--- src/rtl/placar_controle_if.sv ---
// Board-side signal bundle of the scoreboard controller: raw buttons/switches in,
// scores, LEDs, buzzer and busy flag out.
interface placar_controle_if;
  logic [2:0] cBotoes;
  logic       chaveNP;
  logic       chaveTime;
  logic [6:0] placarA;
  logic [6:0] placarB;
  logic [1:0] led;
  logic       buzzer;
  logic       ocupado;

  modport master (
    output cBotoes, chaveNP, chaveTime,
    input  placarA, placarB, led, buzzer, ocupado
  );

  modport slave (
    input  cBotoes, chaveNP, chaveTime,
    output placarA, placarB, led, buzzer, ocupado
  );
endinterface

--- src/rtl/placar_controle.sv ---
// Basketball scoreboard sequencer: synchronises and debounces the point buttons,
// applies one saturating score update per qualified press and pulses the buzzer.
module placar_controle #(
  parameter int SCORE_MAX   = 99,
  parameter int DEB_CYCLES  = 50000,
  parameter int BUZZ_CYCLES = 5000000
) (
  input logic              clock,
  input logic              reset,
  placar_controle_if.slave bus
);

  typedef enum logic [1:0] {ESPERA, OCIOSO, APLICA, BUZINA} state_t;

  localparam int CW = $clog2(DEB_CYCLES + 1);
  localparam int BW = (BUZZ_CYCLES > 1) ? $clog2(BUZZ_CYCLES) : 1;
  localparam logic [CW-1:0] DEB_MAX   = CW'(DEB_CYCLES);
  localparam logic [BW-1:0] BUZZ_LAST = BW'(BUZZ_CYCLES - 1);
  localparam logic [7:0]    MAX8      = 8'(SCORE_MAX);

  state_t        state_q, state_d;
  logic [2:0]    bs_s1_q, bs_s1_d, bs_q, bs_d;
  logic          np_s1_q, np_s1_d, np_q, np_d;
  logic          tm_s1_q, tm_s1_d, tm_q, tm_d;
  logic [CW-1:0] cnt_q, cnt_d;
  logic [BW-1:0] buzz_q, buzz_d;
  logic [1:0]    delta_q, delta_d;
  logic          op_q, op_d;
  logic          team_q, team_d;
  logic [6:0]    score_a_q, score_a_d, score_b_q, score_b_d;

  logic          stable;
  logic [6:0]    sel, res;
  logic [7:0]    sum;

  always_comb begin
    bs_s1_d = bus.cBotoes;
    bs_d    = bs_s1_q;
    np_s1_d = bus.chaveNP;
    np_d    = np_s1_q;
    tm_s1_d = bus.chaveTime;
    tm_d    = tm_s1_q;

    // Qualification happens on the edge the counter reaches its limit, which
    // puts it 2 + DEB_CYCLES edges after the raw input changes.
    if (bs_d != bs_q)          cnt_d = '0;
    else if (cnt_q == DEB_MAX) cnt_d = cnt_q;
    else                       cnt_d = cnt_q + CW'(1);
    stable = (cnt_d == DEB_MAX);

    sel = team_q ? score_b_q : score_a_q;
    sum = {1'b0, sel} + {6'b0, delta_q};
    if (op_q) res = (sel < {5'b0, delta_q}) ? '0 : sel - {5'b0, delta_q};
    else      res = (sum > MAX8) ? MAX8[6:0] : sum[6:0];

    state_d   = state_q;
    buzz_d    = buzz_q;
    delta_d   = delta_q;
    op_d      = op_q;
    team_d    = team_q;
    score_a_d = score_a_q;
    score_b_d = score_b_q;

    case (state_q)
      ESPERA: if (stable && bs_q == '0) state_d = OCIOSO;
      OCIOSO: begin
        if (stable && bs_q != '0) begin
          if ($onehot(bs_q)) begin
            state_d = APLICA;
            delta_d = bs_q[0] ? 2'd1 : (bs_q[1] ? 2'd2 : 2'd3);
            op_d    = np_q;
            team_d  = tm_q;
          end else begin
            state_d = ESPERA;
          end
        end
      end
      APLICA: begin
        state_d = BUZINA;
        buzz_d  = '0;
        if (team_q) score_b_d = res;
        else        score_a_d = res;
      end
      BUZINA: begin
        if (buzz_q == BUZZ_LAST) state_d = ESPERA;
        else                     buzz_d  = buzz_q + BW'(1);
      end
      default: state_d = ESPERA;
    endcase
  end

  always_ff @(posedge clock or posedge reset) begin
    if (reset) begin
      state_q   <= ESPERA;
      bs_s1_q   <= '0;
      bs_q      <= '0;
      np_s1_q   <= 1'b0;
      np_q      <= 1'b0;
      tm_s1_q   <= 1'b0;
      tm_q      <= 1'b0;
      cnt_q     <= '0;
      buzz_q    <= '0;
      delta_q   <= '0;
      op_q      <= 1'b0;
      team_q    <= 1'b0;
      score_a_q <= '0;
      score_b_q <= '0;
    end else begin
      state_q   <= state_d;
      bs_s1_q   <= bs_s1_d;
      bs_q      <= bs_d;
      np_s1_q   <= np_s1_d;
      np_q      <= np_d;
      tm_s1_q   <= tm_s1_d;
      tm_q      <= tm_d;
      cnt_q     <= cnt_d;
      buzz_q    <= buzz_d;
      delta_q   <= delta_d;
      op_q      <= op_d;
      team_q    <= team_d;
      score_a_q <= score_a_d;
      score_b_q <= score_b_d;
    end
  end

  assign bus.placarA = score_a_q;
  assign bus.placarB = score_b_q;
  assign bus.led     = {score_b_q >= score_a_q, score_a_q >= score_b_q};
  assign bus.buzzer  = (state_q == BUZINA);
  assign bus.ocupado = (state_q != OCIOSO);

endmodule

--- src/flat_wrapper.sv ---
// flat-port wrapper written by rule: the top's interface ports become plain ports
module placar_controle_flat 
#(
  parameter int SCORE_MAX   = 99,
  parameter int DEB_CYCLES  = 50000,
  parameter int BUZZ_CYCLES = 5000000
)
  (clock, reset, bus_cBotoes, bus_chaveNP, bus_chaveTime, bus_placarA, bus_placarB, bus_led, bus_buzzer, bus_ocupado);
  placar_controle_if bus_i ();
  input logic clock;
  input logic reset;
  input wire logic [$bits(bus_i.cBotoes)-1:0] bus_cBotoes;
  input wire logic [$bits(bus_i.chaveNP)-1:0] bus_chaveNP;
  input wire logic [$bits(bus_i.chaveTime)-1:0] bus_chaveTime;
  output wire logic [$bits(bus_i.placarA)-1:0] bus_placarA;
  output wire logic [$bits(bus_i.placarB)-1:0] bus_placarB;
  output wire logic [$bits(bus_i.led)-1:0] bus_led;
  output wire logic [$bits(bus_i.buzzer)-1:0] bus_buzzer;
  output wire logic [$bits(bus_i.ocupado)-1:0] bus_ocupado;
  assign bus_i.cBotoes = bus_cBotoes;
  assign bus_i.chaveNP = bus_chaveNP;
  assign bus_i.chaveTime = bus_chaveTime;
  assign bus_placarA = bus_i.placarA;
  assign bus_placarB = bus_i.placarB;
  assign bus_led = bus_i.led;
  assign bus_buzzer = bus_i.buzzer;
  assign bus_ocupado = bus_i.ocupado;
  placar_controle #(.SCORE_MAX(SCORE_MAX), .DEB_CYCLES(DEB_CYCLES), .BUZZ_CYCLES(BUZZ_CYCLES)) u_core (.clock(clock), .reset(reset), .bus(bus_i));
endmodule
--- config.mk ---
export PLATFORM = asap7
export DESIGN_NAME = placar_controle_flat
export DESIGN_NICKNAME = d
export VERILOG_FILES = /design/src/rtl/placar_controle_if.sv /design/src/rtl/placar_controle.sv /design/src/flat_wrapper.sv
export SDC_FILE = /design/constraint.sdc
export NUM_CORES = 1
export LEC_CHECK = 0
export ABC_AREA = 1
export ABC_CLOCK_PERIOD_IN_PS = 695
export BUFFER_PORTS_ARGS = -buffer_cell BUFx2_ASAP7_75t_R
export CAP_MARGIN = 20
export CORE_MARGIN = 1
export CORE_UTILIZATION = 60
export CORNER = TC
export CTS_CLUSTER_DIAMETER = 10
export DETAILED_ROUTE_END_ITERATION = 10
export PLACE_DENSITY = 0.9
export SLEW_MARGIN = 20
export SYNTH_ARGS = -nofsm -noshare
export SYNTH_HDL_FRONTEND = slang
export SYNTH_SLANG_ARGS = --single-unit
export TNS_END_PERCENT = 50
--- constraint.sdc ---
# times in ps, capacitances in fF
create_clock -name clock -period 695 [get_ports clock]
set_input_delay 69.5 -clock clock [delete_from_list [all_inputs] [get_ports clock]]
set_output_delay 69.5 -clock clock [all_outputs]
set_load 1 [all_outputs]
==> results.cfg, run 1 <==
[logic_synthesis]
synthCells = 551
synth-xor-area-share_pct = 5.78
yosys_warnings = 1
ys_seq_area_share_pct = 36.1
synth_simple_gate_area_share_pct = 31.7
ys.flop_type = DFFASRHQNx1
synth_compound_gate_area_share_pct = 18.3
synth_comb_area_leader = simple AND/OR/NAND/NOR gates
ys_seq_elements = 69
async_reset_ff_share_pct = 100
synthAdderAreaFrac_pct = 0.745
ys_types = 35
syn_area_um2 = 72.4
avgSynthCellArea_um2 = 0.131

[job]
maxCapViolCount = 0

[clock_network]
post-cts-setup-buffer-count = 0
h-tree-depth = 3
numClockSinks = 69
cts_tree = built
clk_latency_ps = 63
path_clk_slew_ps = 23
postCtsResizedCells = 0
cts_max_path_buffers = 2
cts_root_buf = BUFx4
cts_made_buffers = 9
cts_hold_buf = 0

[layout]
finish.utilization_pct = 68.0
multi_input_area_um2 = 41.0
drive_gt1_share_pct = 21.7
stdcell_count = 721
antenna_cells = 0
final_cell_mix = 80 x INVx1, 79 x NOR2x1, 69 x DFFASRHQNx1, 69 x TIEHIx1, 58 x NAND2x1
final_common_cell = INVx1
syn2layout_area_growth_pct = 10.6
fillCellCount = 584
finish.net_count = 646
seq_area_um2 = 26.2
finalInstanceArea_um2 = 80.1

[sta]
fmaxAchievable_ghz = 2.27
whs_ps = 5.79
final.setup.tns_ps = 0
finalSetupViolCount = 0
tightest_slew_ps = 205
finalHoldViolCount = 0
rsz0062_at_grt = false
fin_crit_sh_pct = 63.5
slew_viol_final = 0
setup_ws_ps = 254
finalClockSkew_ps = 4.08
relSlewSlack_pct = 36.0
period_minus_slack_ps = 441

[global_routing]
grt_use_total_pct = 9.47
overflow = 0
grt_pass1_vias = 4628
grt_first_pass_wirelength_um = 2080
grt_max_degree = 70

[worst_hold_path]
hold_class = in2reg

[worst_setup_path]
crit_path_max_fanout = 15
crit_path_end_kind = flip-flop
worstSetupStartpointType = flip-flop
worstSetupPathType = reg2reg
cp_data_required_time_ps = 739
worstPathArrival_ps = 485
r2r_slack_ps = 254

[routing]
wl_um = 1220
antenna_left = 0
wl_per_cell_um = 1.69
drc = 0
dr_total_vias = 4792
viasPerCell = 6.65
dr.pass1.iters = 3
drtIter0Drc = 90

[power_and_ir_drop]
vdd_ir_drop_max_mv = 1.38
report.power.total_uw = 176
p_per_area_mw_per_mm2 = 2200
p_leak_nw = 61.8

[die]
pin_count = 25
die_x_um = 13.0
die_h_um = 13.0
core-area_um2 = 118
die_area_um2 = 169
start_util_pct = 61.5
row_count = 40

[placed_design]
gp_congestion = 0.549
dpl.cell_count = 706
placed_cell_area_um2 = 78.1
place_ws_ps = 256
portBuffers = 24
hpwl_um = 939

[outcome]
status = finished, final reports clean
metal layers:
metal	track usage (%)	wire length [um]	vias to the layer above
M1	-	-	1842
M2	20.6	416	2651
M3	20.9	668	266
M4	1.72	100	33
M5	2.77	28	0
M6	0	0	0
M7	0	0	-
cells by family after synthesis:
kind of cell	after synthesis
and+or+nand+nor	234
DFF	69
AOI/OAI and AO/OA	115
other	1
adders and majority gates	3
xor gates and xnor gates	26
buffers and inverters	103
synth_stat cells, types with 6 or more instances:
cell type / count / area (um^2)
DFFASRHQNx1: 69 / 26.2
OA21x2: 15 / 1.53
NOR2x1: 79 / 6.91
AOI21x1: 41 / 4.78
AND4x1: 6 / 0.612
OAI21x1: 27 / 3.15
NOR3x1: 9 / 1.44
XOR2x2: 18 / 2.89
INVx1: 81 / 3.54
NAND2x1: 58 / 5.07
NAND2x2: 8 / 1.17
AND2x2: 31 / 2.71
AND3x1: 20 / 1.75
BUFx2: 13 / 0.948
XNOR2x2: 7 / 1.12
NOR2x2: 9 / 1.31
AO22x1: 8 / 1.05
AO21x1: 14 / 1.22
NAND3x1: 6 / 0.962
cell type report:
| class | instances | area share [%] |
|---|---|---|
| flip-flops and latches | 69 | 32.7 |
| clock buffers | 14 | 2.38 |
| well taps | 80 | 2.91 |
| inverters | 85 | 4.73 |
| multi-input cells | 378 | 51.1 |
| clock inverters | 1 | 0.109 |
| repair buffers | 25 | 2.29 |
| tie cells | 69 | 3.77 |
final timing paths:
| check | start | cells past startpoint | endpoint |
|---|---|---|---|
| hold / removal | bus_cBotoes[2] | 1 | u_core.bs_d[2] |
| max in group asynchronous | reset | 3 | u_core.cnt_q[6] |
| setup / recovery | u_core.team_q | 12 | u_core.bus.placarB[2] |
| setup reg to reg | u_core.team_q | 12 | u_core.bus.placarB[2] |
| min in group asynchronous | reset | 3 | u_core.buzz_q[10] |
| hold reg to reg | u_core.tm_d | 1 | u_core.tm_q |
power breakdown:
part,internal (mW),switching [mW],leakage [nW]
Sequential,0.0681,0.00122,10.1
Clock,0.0526,0.0417,2.64
Combinational,0.00269,0.00963,49.0
worst max-delay path, stage by stage, from the launching register on:
cell and delay, ps:
DFFASRHQNx1 113, INVx1 36, AO21x1 36, AND2x2 26, FAx1 32, NOR2x1 33, NAND3x1 27, NOR2x1 23
NAND2x1 23, NAND2x1 22, NOR2x1 18, AOI21x1 16, AOI21x1 14
registers in the layout (all words and copies together), names as in the netlist:
signal,cells
u_core.tm_d,1
u_core.state_q,2
u_core.bus.placarA,7
u_core.bs_q,3
u_core.np_d,1
u_core.bus.placarB,7
u_core.cnt_q,16
u_core.team_q,1
u_core.op_q,1
u_core.bs_d,3
u_core.tm_q,1
u_core.buzz_q,23
u_core.np_q,1
u_core.delta_q,2
Power figures use the tool's default switching activity.
==> inputs of run 2 (changes only) <==
--- a/config.mk
+++ b/config.mk
@@ -6,7 +6,7 @@
 export NUM_CORES = 1
 export LEC_CHECK = 0
 export ABC_AREA = 1
-export ABC_CLOCK_PERIOD_IN_PS = 695
+export ABC_CLOCK_PERIOD_IN_PS = 430
 export BUFFER_PORTS_ARGS = -buffer_cell BUFx2_ASAP7_75t_R
 export CAP_MARGIN = 20
 export CORE_MARGIN = 1
==> constraint.sdc (replaced) <==
# times in ps, capacitances in fF
create_clock -name clock -period 430 [get_ports clock]
set_input_delay 43 -clock clock [delete_from_list [all_inputs] [get_ports clock]]
set_output_delay 43 -clock clock [all_outputs]
set_load 1 [all_outputs]
==> run 2 against run 1 <==
  * Via count shrank 0.73%
  * Clock power increased by 46%
  * Sequential share of layout area is 0.35 points lower
  * Largest cell class unchanged
  * Clock skew is 0.25 ps higher
  * Highest routed layer unchanged
==> results.cfg, run 2 (same netlist as run 1, synthesis figures left out) <==
[outcome]
status = finished, final reports clean

[routing]
wl_um = 1170
dr.pass1.iters = 3
dr_total_vias = 4757
drtIter0Drc = 76
drc = 0
viasPerCell = 6.47
route.m4.wl_um = 107
wl_per_cell_um = 1.59
antenna_left = 0
m3_length_um = 636
m2_length_um = 400

[clock_network]
cts_root_buf = BUFx4
cts_tree = built
numClockSinks = 69
cts_made_buffers = 9
path_clk_slew_ps = 23
clk_latency_ps = 63
post-cts-setup-buffer-count = 0
postCtsResizedCells = 0
cts_max_path_buffers = 2
h-tree-depth = 3

[die]
die_area_um2 = 169
die_x_um = 13.0
die_h_um = 13.0
core-area_um2 = 118
row_count = 40
start_util_pct = 61.5
pin_count = 25

[sta]
finalHoldViolCount = 0
final.setup.tns_ps = 0
finalSetupViolCount = 0
fmaxAchievable_ghz = 2.54
relSlewSlack_pct = 35.1
fin_crit_sh_pct = 91.7
rsz0062_at_grt = false
slew_viol_final = 0
setup_ws_ps = 35.6
whs_ps = 12.9
finalClockSkew_ps = 4.33
tightest_slew_ps = 208
period_minus_slack_ps = 394

[layout]
drive_gt1_share_pct = 23.4
reg_top3 = u_core.buzz_q (23), u_core.cnt_q (16)
fillCellCount = 561
stdcell_count = 735
finalInstanceArea_um2 = 80.9
top_register = u_core.buzz_q
final_common_cell = INVx1
syn2layout_area_growth_pct = 11.8
finish.net_count = 659
antenna_cells = 0
final_cell_mix = 80 x INVx1, 79 x NOR2x1, 69 x DFFASRHQNx1, 69 x TIEHIx1, 58 x NAND2x1
largest_register_ff_count = 23

[global_routing]
grt_max_degree = 70
grt_first_pass_wirelength_um = 2040
grt_pass1_vias = 4583
grt_use_total_pct = 9.18
overflow = 0

[worst_hold_path]
hold_class = in2reg

[worst_setup_path]
crit_path_cell_trace = AND2x2, AO21x1, AND2x2, FAx1, NOR2x1, NAND3x1, NOR2x1, NAND2x1, NAND2x1, NOR2x1, AOI21x1, AOI21x1
worstSetupPathType = reg2reg
worstSetupStartpointType = flip-flop
crit_path_max_fanout = 5
worst_path_most_repeated_cell = NOR2x1
worstPathArrival_ps = 438
slowest_stage = DFFASRHQNx1
max_stage_delay_ps = 76
cp_data_required_time_ps = 473
crit_path_end_kind = flip-flop

[placed_design]
portBuffers = 24
hpwl_um = 909
place_ws_ps = 37.6
dpl.cell_count = 709
placed_cell_area_um2 = 78.4
gp_congestion = 0.556

[job]
maxCapViolCount = 0

[power_and_ir_drop]
vdd_ir_drop_max_mv = 1.77
p_per_area_mw_per_mm2 = 3360
p_leak_nw = 62.9
[run 2: cell types whose count changed in the layout (fill, tap and decap cells not counted)]
cell	before	now
BUFx10	4	2
INVx3	0	1
BUFx6f	0	1
BUFx2	24	36
BUFx3	1	3
[run 2: worst max-delay path, delay by kind of cell, from the launching register on]
family                     cells  cell delay, ps
AOI/OAI and AO/OA              3              60
adders and majority gates      1              33
DFF                            1              76
and+or+nand+nor                8             204
[run 2: final timing paths]
| check | from | to | slack (ps) | depth (start not counted) |
|---|---|---|---|---|
| hold reg to reg | u_core.tm_d | u_core.tm_q | 47 | 1 |
| max in group asynchronous | reset | u_core.buzz_q[19] | 344 | 3 |
| min in group asynchronous | reset | u_core.buzz_q[11] | 37 | 3 |
| setup reg to reg | u_core.team_q | u_core.bus.placarB[4] | 36 | 12 |
| setup / recovery | u_core.team_q | u_core.bus.placarB[4] | 36 | 12 |
| hold / removal | bus_chaveTime | u_core.tm_d | 13 | 3 |
[run 2: area by class of cell]
class	instances	area [um^2]	share of cell area (%)
Multi-Input combinational cell	378	41.0	50.6
Clock buffer	14	1.65	2.04
Clock inverter	2	0.160	0.198
Timing Repair Buffer	38	2.89	3.57
Inverter	85	3.79	4.68
Tie cell	69	3.02	3.73
Sequential cell	69	26.2	32.3
Tap cell	80	2.33	2.88
[run 2: through the flow]
stage,utilization (%),power (mW)
after global routing,68.7,0.281
after floorplan,-,0.134
final,68.7,0.272
after detailed placement,66.6,0.135
after global placement,66.6,0.135
after CTS,68.7,0.273
[run 2: what timing repair did]
item | 4_1_cts | 5_1_grt
hold buffers | 10 | 0
hold endpoints to repair | 5 | 0
setup endpoints to repair | 0 | 0
[run 2: metal layers]
layer	global-route usage (%)	vias up	share of wire, %
M6	0	0	0
M4	1.84	26	9.1
M7	0	-	0
M3	20.1	264	54
M5	2.50	0	2.1
M2	20.2	2598	34
M1	-	1869	-
[run 2: power by group]
part	total [mW]	switching, mW	internal (mW)	leakage (nW)
clock network	0.138	0.0673	0.0712	2.24
registers	0.112	0.00195	0.110	10.1
logic	0.0215	0.0159	0.00550	50.6
total	0.272	0.0852	0.187	62.9
==> inputs of run 3 (changes only) <==
--- a/config.mk
+++ b/config.mk
@@ -9,13 +9,12 @@
 export ABC_CLOCK_PERIOD_IN_PS = 430
 export BUFFER_PORTS_ARGS = -buffer_cell BUFx2_ASAP7_75t_R
 export CAP_MARGIN = 20
-export CORE_MARGIN = 1
+export CORE_MARGIN = 2
 export CORE_UTILIZATION = 60
 export CORNER = TC
 export CTS_CLUSTER_DIAMETER = 10
 export DETAILED_ROUTE_END_ITERATION = 10
 export PLACE_DENSITY = 0.9
-export SLEW_MARGIN = 20
 export SYNTH_ARGS = -nofsm -noshare
 export SYNTH_HDL_FRONTEND = slang
 export SYNTH_SLANG_ARGS = --single-unit
==> constraint.sdc (replaced) <==
# times in ps, capacitances in fF
create_clock -name clock -period 430 [get_ports clock]
set_input_delay 43 -clock clock [delete_from_list [all_inputs] [get_ports clock]]
set_output_delay 43 -clock clock [all_outputs]
set_load 5 [all_outputs]
==> run 3 against run 2 <==
  * Combinational power barely moved
  * Non-clock buffer count is the same
  * Flip-flop and latch count stayed put
  * Critical path type unchanged
==> results.cfg, run 3 (same netlist as run 1, synthesis figures left out) <==
[worst_setup_path]
worstSetupStartpointType = flip-flop
reg2reg_depth = 12
cp_data_required_time_ps = 474
crit_start = u_core.team_q
timing.rr.end = u_core.bus.placarB[3]
r2r_slack_ps = 35
crit_path_end_kind = flip-flop
worstSetupPathDepth = 12
endpoint = u_core.bus.placarB[3]
critical_path_buf_inv_count = 0
slowest_stage = DFFASRHQNx1
worstPathArrival_ps = 439
crit_path_max_fanout = 5
r2r_start = u_core.team_q
worst_path_most_repeated_cell = NOR2x1
crit_path_cell_trace = AND2x2, AO21x1, AND2x2, FAx1, NOR2x1, NAND3x1, NOR2x1, NAND2x1, NAND2x1, NOR2x1, AOI21x1, AOI21x1
worstSetupPathType = reg2reg
max_stage_delay_ps = 77
cpLargestDelayFamily = simple AND/OR/NAND/NOR gates

[layout]
final_cell_mix = 80 x INVx1, 79 x NOR2x1, 69 x DFFASRHQNx1, 69 x TIEHIx1, 58 x NAND2x1
syn2layout_area_growth_pct = 11.9
reg_top3 = u_core.buzz_q (23), u_core.cnt_q (16)
seq_area_um2 = 26.2
largest_register_ff_count = 23
antenna_cells = 0
fillCellCount = 591
drive_gt1_share_pct = 23.4
finish.net_count = 659
final_common_cell = INVx1
multi_input_area_um2 = 41.0
top_register = u_core.buzz_q

[routing]
antenna_left = 0
dr_total_vias = 4814
viasPerCell = 6.55
route.m4.wl_um = 109
dr.pass1.iters = 4
m3_length_um = 661
wl_um = 1220
drtIter0Drc = 72
m2_length_um = 425
drc = 0
wl_per_cell_um = 1.66

[global_routing]
grt_first_pass_wirelength_um = 2060
overflow = 0
grt_use_total_pct = 6.77
grt_max_degree = 43
grt_pass1_vias = 4616

[power_and_ir_drop]
p_int_uw = 190
power_frac_seq_pct = 40.7
p_leak_nw = 63.0
p_per_area_mw_per_mm2 = 3400
report.power.total_uw = 276
vdd_ir_drop_max_mv = 2.00
combPwrFrac_pct = 7.9
netSwitchingFraction_pct = 31.0
p_switching_uw = 85.3
pwr-share-clk_pct = 51.5

[sta]
fin_crit_sh_pct = 91.8
finalClockSkew_ps = 4.73
tightest_slew_ps = 181
finalHoldViolCount = 0
rsz0062_at_grt = false
slew_viol_final = 0
fmaxAchievable_ghz = 2.53
final.setup.tns_ps = 0
relSlewSlack_pct = 43.6
period_minus_slack_ps = 395
finalSetupViolCount = 0

[die]
start_util_pct = 61.5
pin_count = 25
core-area_um2 = 118
die_x_um = 15.0
row_count = 40
die_h_um = 15.0
die_area_um2 = 225

[outcome]
status = finished, final reports clean

[clock_network]
postCtsResizedCells = 0
cts_made_buffers = 9
cts_tree = built
cts_root_buf = BUFx4
h-tree-depth = 3
post-cts-setup-buffer-count = 0
cts_hold_buf = 10
numClockSinks = 69
path_clk_slew_ps = 25
cts_max_path_buffers = 2
clk_latency_ps = 64

[worst_hold_path]
hold_class = in2reg
worstHoldStart = bus_cBotoes[2]

[job]
maxCapViolCount = 0

[placed_design]
portBuffers = 24
gp_congestion = 0.551
hpwl_um = 957
-- run 3: cell count changes in the layout (fill, tap and decap cells not counted) --
cell	before	now
BUFx8	1	3
BUFx2	36	35
BUFx10	2	1
-- run 3: how the worst min path moves through the flow --
stage                     slack, ps              to  cells after the start
after floorplan                  33  u_core.bs_d[0]                      0
after global placement           48     u_core.np_q                      1
after detailed placement         49  u_core.bs_d[1]                      1
after CTS                        10  u_core.bs_d[2]                      3
after global routing              7  u_core.bs_d[0]                      3
final                            13  u_core.bs_d[2]                      3
-- run 3: cell type report --
type	count	share of cell area (%)
timing repair buffer	38	3.56
sequential	69	32.3
inverter	85	4.68
clock buffer	14	2.12
tap	80	2.88
multi-input combinational	378	50.5
tie	69	3.73
clock inverter	2	0.198
-- run 3: power groups by stage --
stage                     combinational, mW  clock, mW  sequential (mW)
after floorplan                      0.0185          0            0.115
after global placement               0.0195          0            0.115
after detailed placement             0.0199          0            0.116
after CTS                            0.0214      0.144            0.112
after global routing                 0.0231      0.150            0.112
final                                0.0216      0.142            0.112
-- run 3: through the flow --
step	utilization [%]	setup slack, ps	std cells	instance area [um^2]	hold slack, ps
finish	68.8	35.2	735	81.0	12.8
CTS	68.8	38.1	735	81.0	9.66
global placement	66.6	46.7	709	78.4	47.7
detailed placement	66.6	40.2	709	78.4	48.5
floorplan	-	21.6	619	75.4	32.6
global route	68.8	18.8	735	81.0	7.02
-- run 3: per-layer routing --
| layer | up-vias | track usage, % | share of wire [%] |
|---|---|---|---|
| M1 | 1869 | - | - |
| M3 | 245 | 15.0 | 54 |
| M4 | 28 | 1.90 | 8.9 |
| M6 | 0 | 0 | 0 |
| M7 | - | 0 | 0 |
| M2 | 2672 | 13.8 | 35 |
| M5 | 0 | 2.02 | 2.0 |
-- run 3: worst min-delay path, stage by stage --
cell,delay (ps)
BUFx2,15
BUFx2,17
BUFx2,17
